[src/rtl/por_seq.sv]
// Power-on reset sequencer: qualifies synchronized supply-good inputs, then
// releases a chain of active-low resets one stage at a time, tracking brownouts.
module por_seq #(
   parameter int NCH   = 2,
   parameter int NSTG  = 3,
   parameter int CNT_W = 8
) (
   input  logic             osc_ck,
   input  logic             por,
   input  logic [NCH-1:0]   pwup_filt,
   input  logic             force_pdnb,
   input  logic [CNT_W-1:0] deb_len,
   input  logic [CNT_W-1:0] rel_dly,
   input  logic             bo_clr,
   output logic [NSTG-1:0]  porb_out,
   output logic             por_out,
   output logic             ready,
   output logic [1:0]       state,
   output logic [7:0]       bo_cnt,
   output logic [NCH-1:0]   ch_low
);

   typedef enum logic [1:0] {
      HOLD    = 2'd0,
      QUAL    = 2'd1,
      RELEASE = 2'd2,
      RUN     = 2'd3
   } state_t;

   state_t           state_q;
   logic [NCH-1:0]   sync1;
   logic [NCH-1:0]   sync2;
   logic [CNT_W-1:0] deb_cnt;
   logic [CNT_W-1:0] rel_cnt;

   logic             all_ok;
   logic [CNT_W:0]   eff_deb;
   logic [CNT_W:0]   eff_rel;
   logic [CNT_W:0]   deb_nxt;
   logic [CNT_W:0]   rel_nxt;
   logic             deb_hit;
   logic             rel_hit;
   logic [NSTG-1:0]  nxt_porb;
   logic [7:0]       bo_base;
   logic [7:0]       bo_inc;
   logic [NCH-1:0]   ch_base;

   // Zero lengths behave as one; comparisons use >= so a shortened length
   // mid-count takes effect immediately and the counters never wrap.
   always_comb begin
      all_ok   = &sync2;
      eff_deb  = (deb_len == '0) ? (CNT_W+1)'(1) : {1'b0, deb_len};
      eff_rel  = (rel_dly == '0) ? (CNT_W+1)'(1) : {1'b0, rel_dly};
      deb_nxt  = {1'b0, deb_cnt} + 1'b1;
      rel_nxt  = {1'b0, rel_cnt} + 1'b1;
      deb_hit  = (deb_nxt >= eff_deb);
      rel_hit  = (rel_nxt >= eff_rel);
      nxt_porb = porb_out << 1;
      nxt_porb[0] = 1'b1;
      // A clear pulse lands before any same-cycle brownout event.
      bo_base  = bo_clr ? 8'd0 : bo_cnt;
      ch_base  = bo_clr ? '0 : ch_low;
      bo_inc   = (bo_base == 8'hFF) ? 8'hFF : bo_base + 8'd1;
   end

   always_ff @(posedge osc_ck or posedge por) begin
      if (por) begin
         state_q  <= HOLD;
         sync1    <= '0;
         sync2    <= '0;
         deb_cnt  <= '0;
         rel_cnt  <= '0;
         porb_out <= '0;
         bo_cnt   <= 8'd0;
         ch_low   <= '0;
      end else begin
         sync1  <= pwup_filt;
         sync2  <= sync1;
         bo_cnt <= bo_base;
         ch_low <= ch_base;
         if (!force_pdnb) begin
            state_q  <= HOLD;
            porb_out <= '0;
            deb_cnt  <= '0;
            rel_cnt  <= '0;
         end else begin
            case (state_q)
               HOLD: begin
                  state_q  <= QUAL;
                  porb_out <= '0;
                  deb_cnt  <= '0;
                  rel_cnt  <= '0;
               end
               QUAL: begin
                  if (!all_ok) begin
                     deb_cnt <= '0;
                  end else if (deb_hit) begin
                     state_q <= RELEASE;
                     deb_cnt <= '0;
                     rel_cnt <= '0;
                  end else begin
                     deb_cnt <= deb_nxt[CNT_W-1:0];
                  end
               end
               RELEASE, RUN: begin
                  if (!all_ok) begin
                     state_q  <= HOLD;
                     porb_out <= '0;
                     deb_cnt  <= '0;
                     rel_cnt  <= '0;
                     bo_cnt   <= bo_inc;
                     ch_low   <= ch_base | ~sync2;
                  end else if (state_q == RELEASE) begin
                     if (rel_hit) begin
                        porb_out <= nxt_porb;
                        rel_cnt  <= '0;
                        if (nxt_porb[NSTG-1])
                           state_q <= RUN;
                     end else begin
                        rel_cnt <= rel_nxt[CNT_W-1:0];
                     end
                  end
               end
               default: state_q <= HOLD;
            endcase
         end
      end
   end

   assign state   = state_q;
   assign ready   = (state_q == RUN);
   assign por_out = ~porb_out[NSTG-1];

endmodule

[config.mk]
export PLATFORM = ihp-sg13g2
export DESIGN_NAME = por_seq
export DESIGN_NICKNAME = d
export VERILOG_FILES = /design/src/rtl/por_seq.sv
export SDC_FILE = /design/constraint.sdc
export NUM_CORES = 1
export LEC_CHECK = 0
export ABC_AREA = 1
export BUFFER_PORTS_ARGS = -buffer_cell sg13g2_buf_4
export CAP_MARGIN = 10
export CELL_PAD_IN_SITES_DETAIL_PLACEMENT = 0
export CELL_PAD_IN_SITES_GLOBAL_PLACEMENT = 1
export CORE_MARGIN = 22
export CORE_UTILIZATION = 44
export CTS_BUF_LIST = sg13g2_buf_4 sg13g2_buf_8
export DETAILED_ROUTE_END_ITERATION = 8
export GPL_ROUTABILITY_DRIVEN = 0
export PLACE_DENSITY_LB_ADDON = 0.2
export RECOVER_POWER = 100
export SYNTH_ARGS = -nofsm -noshare
export SYNTH_HDL_FRONTEND = slang
export SYNTH_SLANG_ARGS = --single-unit
export TNS_END_PERCENT = 30
[constraint.sdc]
create_clock -name osc_ck -period 1.92 [get_ports osc_ck]
set_input_delay 0.096 -clock osc_ck [delete_from_list [all_inputs] [get_ports osc_ck]]
set_output_delay 0.096 -clock osc_ck [all_outputs]
set_load 0.02 [all_outputs]
==> results summary, run 1 <==
For this configuration, the core starts out at a cell density of a little under half. The number of DRC markers in iteration 0 is ~90. The number of max-fanout violations in the final report came out at 0. The number of nets still failing antenna checks after routing is 0. The number of synthesized register bits is 35. The die footprint came out at about 18,000 um2. The number of distinct library cells after synthesis is 26. The horizontal die dimension is 135 um. The most area-hungry cell type in the Yosys netlist is sg13g2_dfrbpq_1. STA classifies the critical path endpoint as a flop. The tree is rooted in a sg13g2_buf_4. The number of nets in the synthesized netlist is 294. Setup repair after global routing left no endpoint under its margin. The reg-to-reg setup timing slack came out at 0.23 ns. The maximum number of pins on one net before global-route repair came out at 9. The clock passes through at most 2 buffers. The required time at the worst-slack endpoint is about 2 ns. The clock period minus worst slack came out at ~1.7 ns.

The total power divided by cell area came out at ~360 nW/um2. The synthesis warning total came out at 1. The combined area of all synthesized cells is 3670 um2.

The number of diodes added for antenna fixing came out at 0. The clock edge transition at the registers on the reported setup and hold paths came out at 0.04 ns. The first global-routing pass estimated 10.9 mm of wire. The data arrival time of the worst path is between 1.5 and 2 ns. The tap cell count came out at 0.

The share of the synthesized area in the top cell type came out at a little under half. The row count came out at 23. Counting the buffers created by CTS gives 9.

For this run the aggregate overflow at the end of global routing stands at 0. The commonest cells after synthesis are sg13g2_nand2_1, sg13g2_inv_1, sg13g2_dfrbpq_1. Along the worst path, the maximum fanout reaches 8. After detailed routing, the average wire length per cell comes to 19.9 um. TritonCTS built the clock tree. The number of nets in the layout is 354. The number of clock sinks seen by CTS came out at 35. The source-to-sink clock delay at the later pin of the worst-skew pair came out at 0.22 ns. The I/O pin count is 39. The share of final-layout standard cells stronger than drive strength 1 is 12.5%. The detailed placement HPWL is 5.35 mm. After detailed routing, the number of remaining DRC violations is 0. The most used standard cell by instance count after synthesis is sg13g2_nand2_1. The number of global-route vias before repair came out at 1,833.

The transition time at the pin with the least slew margin is between 0.2 and 0.25 ns. The fmax is between 500 and 600 MHz. The count of H-tree levels built during CTS came out at 3. Summed over all failing endpoints, the final setup total negative slack is 0 ns. The number of port buffers came out at 38.

The tool flagged a number of max-cap violations equal to 0. The count of mapped cells out of synthesis is 272. The flow ran to the end, and the final reports show no timing, DRC or antenna violations. Setup violations remaining at the end of the flow were counted as 0. The post-route clock skew came out at ~0.0063 ns.

The routed wire length came out at about 6.7 mm. The first-pass detailed-route iteration total is 4. Overall power consumption after layout is estimated at 1.55 mW. The via density per instance is 5.43. The area growth from synthesis to final layout came out at 18.4%.

After synthesis, flip-flops and latches occupy a little under half of the total area. The headroom to the max-slew limit is 90.2%. Summing over every cut layer, the via total after detailed routing is 1,818. The final critical path takes up 88.3% of the cycle.

The total track usage came out at 5.31%. The floorplan core area is between 7000 and 8000 um2. The critical setup path kind is reg -> reg. The vertical extent of the die is 135 um. The worst setup path is launched from a flop. The initial antenna violation count is 0. The min-delay analysis places its worst path in the category in -> reg. The average instance area after synthesis is 13.5 um2. The hold violation total from the final report came to 0. For this design the static power due to leakage is 239 nW. By area the synthesized netlist is led by sg13g2_dfrbpq_1, sg13g2_nand2_1, sg13g2_inv_1. The worst hold path was traced through 3 stages. Across the VDD grid, the largest voltage drop is 3.62 mV. Among all flip-flop cells after synthesis, the most frequent one is sg13g2_dfrbpq_1. The worst reg2reg path depth came out at 13. The total count of max-transition violations in the final report is 0.
[cells in the final DEF, fill, tap and decap left out, drive strengths merged]
cell          n
a21o          1
a21oi        13
a221oi        1
a22oi         6
and2          2
buf          54
dfrbpq       35
dlygate4sd2   3
dlygate4sd3   2
inv          45
nand2        68
nand2b       12
nand3        14
nand4         3
nor2         33
nor2b         6
nor3          9
nor4          1
o21ai        18
or2           2
xnor2         5
xor2          2
[where the power goes]
part | internal (mW) | switching (mW)
clock | 0.180 | 0.180
combinational | 0.0625 | 0.107
sequential | 1.01 | 0.0126
[path summary, 6_finish.rpt]
path	from	to
worst max-delay path	rel_cnt[0]$_DFFE_PP0P_	porb_out[0]$_DFFE_PP0P_
worst min-delay path	force_pdnb	ch_low[1]$_DFF_PP0_
worst max register to register	rel_cnt[0]$_DFFE_PP0P_	porb_out[0]$_DFFE_PP0P_
worst min register to register	sync1[0]$_DFF_PP0_	sync2[0]$_DFF_PP0_
max in group asynchronous	por	ch_low[0]$_DFF_PP0_
min in group asynchronous	por	deb_cnt[7]$_DFFE_PP0P_
[cell families (layout without fill, tap and decap cells)]
logic type / Yosys count / count (layout) / share of synthesized area, %
xor gates and xnor gates: 7 / 7 / 2.77
AOI/OAI and AO/OA: 39 / 39 / 10.3
and+or+nand+nor: 150 / 150 / 34.1
buffers and inverters: 41 / 104 / 6.12
DFF: 35 / 35 / 46.7
[worst max-delay path, stage by stage (launching register included)]
cell and delay (ns):
sg13g2_dfrbpq_1 0.24, sg13g2_nand2_1 0.10, sg13g2_nor2_1 0.12, sg13g2_nand4_1 0.23
sg13g2_xnor2_1 0.18, sg13g2_inv_1 0.08, sg13g2_nand2b_1 0.06, sg13g2_nand2_1 0.04
sg13g2_nand2_1 0.06, sg13g2_nand2_2 0.09, sg13g2_nand2_1 0.11, sg13g2_nor2_2 0.13
sg13g2_nand2_1 0.07, sg13g2_o21ai_1 0.04
[layout make-up]
type	count	area (um2)
timing repair buffer	50	533
inverter	40	218
multi-input combinational	196	1730
sequential	35	1710
clock inverter	5	27.2
fill	479	3580
clock buffer	9	131
[timing repair]
item / CTS / global route
setup buffers: 0 / 0
hold buffers: 2 / 0
gates resized for setup: 0 / 0
hold endpoints to repair: 2 / 0
[flip-flops by register name (all words and copies together) (netlist names)]
register	count
bo_cnt	8
ch_low	2
deb_cnt	8
porb_out	3
rel_cnt	8
state	2
sync1	2
sync2	2
[stage by stage]
stage	hold slack [ns]	cell area (um2)	utilization [%]	cells	worst slack (ns)
finish	0.134	4350	54.9	335	0.225
global route	0.139	4350	54.9	335	0.0239
CTS	0.130	4480	56.5	335	0.257
detailed placement	0.184	4290	54.1	319	0.264
global placement	0.184	4290	54.1	319	0.314
floorplan	0.128	3670	-	272	0.542
[routing by layer]
metal	vias to the layer above	routed length [um]	track usage, %
Metal5	-	8	0
Metal4	2	67	0
Metal3	18	3010	8.47
Metal2	781	3600	13.4
Metal1	1017	-	-
Power figures use the tool's default switching activity.
==> inputs of run 2 (changes only) <==
- BUFFER_PORTS_ARGS: -buffer_cell sg13g2_buf_4 -> default
- CORE_MARGIN: 22 -> 20
- CORE_UTILIZATION: 44 -> 48
- DONT_BUFFER_PORTS: default -> 1
==> run 2 against run 1 <==
Net effect: count of clock-buffer cells in the layout stayed put; power is 2.5% lower; clock skew is 0.0034 ns lower; combinational power is 20% lower; sequential power hardly changed; clock power is 2% lower; sequential share of layout area is 4.3 points higher; critical endpoint is now rel_cnt[6]$_DFFE_PP0P_.
==> results summary, run 2 (synthesized netlist as in run 1, its figures left out) <==
The tree is rooted in a sg13g2_buf_4. The kind of cell with the highest combined delay on the critical path is simple AND/OR/NAND/NOR gates. Measured along the y axis, the die boundary spans approximately 130 um. The completed layout was analyzed and its total power is 1.51 mW. The post-route core utilization is between 50% and 60%. In the final layout, the registers with the most flip-flops are bo_cnt: 8 flops, deb_cnt: 8 flops, rel_cnt: 8 flops. In the final design database the tool counted 316 nets.

The final worst setup slack came out at 0.198 ns. The maximum number of pins on one net before global-route repair came out at 9. The required time at the worst-slack endpoint is approximately 2 ns. The count of H-tree levels built during CTS came out at 3.

The placed instances occupy a cell area of 3740 um2. Along the worst path, the maximum fanout reaches 8. The post-detailed-route wirelength per cell came out at 20.8 um. The initial antenna violation count is 0.

The die is about 130 um wide. The final design area excluding fillers is ~3900 um2. The placed instance count is 281. The I/O pin count is 39. Based on the critical path, the design can be clocked at up to 581 MHz. For the pin with the worst max-slew slack, the measured transition is 0.244 ns. The row count came out at 22. For this run the aggregate overflow at the end of global routing stands at 0. The top cell types in the final layout, fill and taps aside, are sg13g2_nand2_1, sg13g2_inv_1, sg13g2_dfrbpq_1, sg13g2_nor2_1, sg13g2_o21ai_1. The clock edge transition at the registers on the reported setup and hold paths came out at 0.04 ns. The first-pass detailed-route iteration total is 4. The count of nets left with antenna violations once routing finished came out at 0.

Port buffering added 0 buffers. The flow inserted 0 tap cells. The setup-violating endpoint count in the final report is 0.

The post-layout instance count excluding filler cells came out at 297. The number of remaining DRC errors is 0. The die footprint is 16,300 um2. Setup repair after global routing left no endpoint under its margin. The headroom to the max-slew limit came out at 90.3%. The worst path uses 89.7% of the clock period. The worst-case vdd ir drop is 5.80 mV.

Traced cell by cell, the critical path runs through nand3_1 > nor2_2 > nand3_1 > nor2_2 > or2_2 > nand2_1 > a22oi_1 > nand2_1 > a21oi_2 > nand2_2 > buf_1 > nand2_1 > nand2_1. STA classifies the critical path endpoint as a flop. The total track usage is 5.54%. The number of setup buffers added after CTS is 0.

The number of clock sinks seen by CTS came out at 35. On the worst path, the slowest cell contributes a delay of 0.25 ns. The tool flagged a number of max-cap violations equal to 0. The post-route clock skew is 0.00288 ns. The total negative slack came out at 0 ns. The worst setup path is of the reg -> reg kind.

The number of DRC markers in iteration 0 came out at 70. The path class of the tightest hold or removal check is in -> reg. Detailed placement finished with a half-perimeter wire length of roughly 5.0 mm. The worst hold slack came out at 0.0556 ns.

The total power divided by cell area is 386 nW/um2. The data arrival time of the worst path is 1.83 ns. The total leakage power is between 200 and 250 nW. The core region is 7220 um2. OpenSTA, run right after detailed placement, puts the worst setup slack at 0.251 ns. The worst setup path is launched from a flop. For flop-to-flop paths, the worst setup slack is 0.20 ns. The number of diodes added for antenna fixing came out at 0. Clock tree synthesis inserted a total of 9 buffers. The number of buffer and inverter instances along the worst setup path came out at 1.

The TritonCTS clock tree is built. The number of global-route vias before repair is 1,676. The first global-routing pass estimated 9.93 mm of wire. The via density per instance is 5.71. The quantity of gates resized following cts is 0.

The routed design has between 6 and 7 mm of wire. The effective utilization at floorplan came out at approximately half. The total via count after detailed routing came out at 1,695.

The number of max-fanout violations in the final report was 0. The hold violation total from the final report came out at 0. The run finished with clean final reports.

The clock period minus worst slack came out at ~1.7 ns. The maximum clock insertion buffer count is 2. Leaving out fill and tap cells, the most frequent cell in the layout is sg13g2_nand2_1.

In this design, the critical path's most frequently occurring cell is sg13g2_nand2_1. The total count of max-transition violations in the final report came to 0. The source-to-sink clock delay at the later pin of the worst-skew pair came out at 0.22 ns.

The cell with the largest stage delay on the worst path is sg13g2_dfrbpq_1. The share of final-layout standard cells stronger than drive strength 1 is under 10%. The post-cts hold buffer count came out at 2. The area growth from synthesis to final layout came out at 6.62%.
run 2: cell count changes in the layout (fill, tap and decap cells not counted):
cell,before,now
sg13g2_buf_1,27,10
sg13g2_buf_4,27,9
sg13g2_dlygate4sd2_1,3,0
sg13g2_nand2_1,64,65
sg13g2_nand2_2,4,3
run 2: worst reg2reg max path, stage delays in order, from the launching register on:
cell             delay, ns
sg13g2_dfrbpq_1       0.25
sg13g2_nand3_1        0.16
sg13g2_nor2_2         0.15
sg13g2_nand3_1        0.19
sg13g2_nor2_2         0.10
sg13g2_or2_2          0.10
sg13g2_nand2_1        0.05
sg13g2_a22oi_1        0.07
sg13g2_nand2_1        0.13
sg13g2_a21oi_2        0.10
sg13g2_nand2_2        0.06
sg13g2_buf_1          0.14
sg13g2_nand2_1        0.06
sg13g2_nand2_1        0.05
run 2: final cells by class:
cell class	count	area [um2]
fillers	416	3310
multi-input cells	196	1720
flip-flops and latches	35	1710
inverters	40	218
clock buffers	9	131
repair buffers	12	105
clock inverters	5	27.2
run 2: worst paths after layout:
kind	to	from	depth (start not counted)
setup / recovery	rel_cnt[6]$_DFFE_PP0P_	deb_cnt[0]$_DFFE_PP0P_	13
hold / removal	ch_low[1]$_DFF_PP0_	force_pdnb	2
setup reg to reg	rel_cnt[6]$_DFFE_PP0P_	deb_cnt[0]$_DFFE_PP0P_	13
hold reg to reg	sync2[0]$_DFF_PP0_	sync1[0]$_DFF_PP0_	0
max in group asynchronous	rel_cnt[0]$_DFFE_PP0P_	por	3
min in group asynchronous	sync1[0]$_DFF_PP0_	por	1
run 2: routing by layer:
| layer | GRT usage (%) | wire length, um | vias up |
|---|---|---|---|
| Metal5 | 0 | 0 | - |
| Metal3 | 8.51 | 2650 | 11 |
| Metal1 | - | - | 948 |
| Metal4 | 0 | 73 | 0 |
| Metal2 | 14.4 | 3470 | 736 |
run 2: power breakdown:
part | total, mW | internal (mW) | switching, mW
Clock | 0.353 | 0.179 | 0.173
Sequential | 1.02 | 1.01 | 0.0138
Combinational | 0.136 | 0.0383 | 0.0972
==> inputs of run 3 (changes only) <==
- REMOVE_ABC_BUFFERS: default -> 1
==> run 3 against run 2 <==
Net effect: combinational power hardly changed; cell count increased by 0.34%; count of clock-buffer cells in the layout stayed put; highest routed layer unchanged; register-to-register slack better by 0.02 ns; critical path depth did not move; largest power group unchanged; clock power about the same.
==> results summary, run 3 (synthesized netlist as in run 1, its figures left out) <==
Walking the worst path, the cells encountered are nand3_1 > nor2_1 > nand3_1 > nor2_2 > or2_2 > nand2_2 > a22oi_1 > nand2_2 > a21oi_2 > nand2_2 > buf_1 > nand2_1 > nand2b_2. The headroom to the max-slew limit is 90.3%. Detailed routing inserted a total of 1,687 vias. The cell repeated most along the worst path is sg13g2_nand2_2. The maximum number of pins on one net before global-route repair is 9. The number of antenna diodes in the final layout is 0. The maximum clock insertion buffer count is 2. The worst setup slack after placement is about 0.29 ns. The worst hold path passes through 3 cells.

The initial antenna violation count came out at 0. The clock period minus worst slack is about 1.7 ns. The initial utilization of the core area, before any placement, comes to 50.9%. Dividing the detail-routed wire length by the instance count gives 22.0 um. The largest individual stage delay along the critical path comes from the cell sg13g2_dfrbpq_1. The post-route clock skew is 0.00637 ns. The hold violation total from the final report came out at 0.

The number of DRC markers in iteration 0 came out at 66. Leaving out fill and tap cells, the most frequent cells in the layout are sg13g2_nand2_1, sg13g2_inv_1, sg13g2_dfrbpq_1, sg13g2_nor2_1, sg13g2_o21ai_1. The share of final-layout standard cells stronger than drive strength 1 is 8.39%. Summed over all cells, the static leakage comes to 217 nW. The library cell used most frequently in the layout, excluding fill and tap cells, is sg13g2_nand2_1.

After the last flow step, the layout net total stands at 317. The worst setup path is of the reg -> reg kind. The total negative slack came out at 0 ns. At the worst endpoint, the arrival time is 1.81 ns. The floorplan step set the die width to 127 um. The number of clock sinks seen by CTS is 35. The first-pass detailed-route iteration total is 4. The number of clock buffers added by TritonCTS is 9. In the final layout, the registers with the most flip-flops are bo_cnt: 8 flops, deb_cnt: 8 flops, rel_cnt: 8 flops.

The number of port buffers is 0. The first-pass GRT wire length came out at 10.7 mm. The fmax came out at 586 MHz.

The number of nets still failing antenna checks after routing is 0. The clock edge transition at the registers on the reported setup and hold paths is 0.04 ns. The required time at the worst-slack endpoint came out at just over 2 ns.

For the pin with the worst max-slew slack, the measured transition is 0.244 ns. The area growth from synthesis to final layout came out at 7.01%. The clock tree root driver cell is sg13g2_buf_4. The run finished with clean final reports. The vertical extent of the die came out at about 130 um.

The launching element type of the critical path is a flop. The total count of max-transition violations in the final report is 0. In this run the count of I/O pins placed on the die edge is 39. The worst path uses 88.9% of the clock period. The count of H-tree levels built during CTS came out at 3. STA classifies the critical path endpoint as a flop. The worst reg2reg path depth is 13. The via density per instance came out at 5.66.

The largest driver fanout on the critical path came out at 8. The path class of the tightest hold or removal check is in -> reg. Setup repair after global routing left no endpoint under its margin. The number of maximum-capacitance violations came out at 0.

Setup violations remaining at the end of the flow were counted as 0. The worst-case vdd ir drop is 2.43 mV. The total power divided by cell area is 385 nW/um2. The source-to-sink clock delay at the later pin of the worst-skew pair came out at ~0.22 ns.

The floorplan core area is 7220 um2. The number of inserted filler cells in the final layout came out at 429. Summing all placed instances gives a cell area of 3750 um2. The sum of overflow across all layers after global routing is 0.

The total track usage is 5.93%. The final design area excluding fillers is 3930 um2. The number of remaining DRC errors is 0. The number of max-fanout violations in the final report was 0. The design received a total of 0 well taps at floorplan. The die covers 16,300 um2. The delay of the slowest critical-path stage came out at 0.23 ns.

The number of global-route vias before repair came to 1,749. The detailed placement HPWL came out at 5.27 mm. The routed wire length came out at ~6.5 mm. The final worst setup slack is around 0.21 ns. TritonCTS built the clock tree. The row count is 22.
[run 3: changes by cell type in the layout (fill, tap and decap cells not counted), sizes merged]
cell  delta
buf      +1
[run 3: power breakdown]
part	internal, mW	switching (mW)
combinational	0.0385	0.0973
clock	0.179	0.174
sequential	1.01	0.0142
total	1.23	0.286
[run 3: layout make-up]
| cell class | instances | area, um2 | share of cell area (%) |
|---|---|---|---|
| flip-flops and latches | 35 | 1710 | 43.6 |
| multi-input cells | 196 | 1730 | 44.0 |
| clock inverters | 5 | 27.2 | 0.692 |
| clock buffers | 9 | 131 | 3.32 |
| inverters | 40 | 218 | 5.54 |
| repair buffers | 13 | 112 | 2.86 |
[run 3: timing repair]
action                                 4_1_cts  5_1_grt
gates resized for setup                      0        0
setup buffers                                0        0
endpoints found under the hold margin        2        0
hold buffers                                 2        0
[run 3: path summary, 6_finish.rpt]
path / from / to / slack, ns
max: deb_cnt[1]$_DFFE_PP0P_ / rel_cnt[1]$_DFFE_PP0P_ / 0.21
min: bo_clr / bo_cnt[6]$_DFF_PP0_ / 0.06
max reg2reg: deb_cnt[1]$_DFFE_PP0P_ / rel_cnt[1]$_DFFE_PP0P_ / 0.21
min reg2reg: sync1[1]$_DFF_PP0_ / sync2[1]$_DFF_PP0_ / 0.20
max in group asynchronous: por / state[0]$_DFFE_PP0P_ / 1.26
min in group asynchronous: por / deb_cnt[2]$_DFFE_PP0P_ / 0.12
[run 3: per-stage QoR]
step	total power, mW	instances	hold WS (ns)	util (%)
2_1_floorplan	1.13	271	0.128	-
3_3_place_gp	1.17	282	0.128	51.9
3_5_place_dp	1.17	282	0.128	51.9
4_1_cts	1.53	298	0.0527	54.5
5_1_grt	1.57	298	0.0587	54.4
6_report	1.51	298	0.0635	54.4
[run 3: worst max-delay path: cells and delay by family (launching register included)]
family,cells,cell delay [ns]
AO/OA/AOI/OAI,2,0.18
flip-flops,1,0.23
AND/OR/NAND/NOR,10,1.04
buffers and inverters,1,0.14
[run 3: per-layer routing]
layer	share of wire [%]	vias up	routed length, um	track usage [%]
Metal1	-	948	-	-
Metal2	53	717	3460	15.1
Metal3	45	22	2970	9.35
Metal4	1.7	0	112	0
Metal5	0	-	0	0
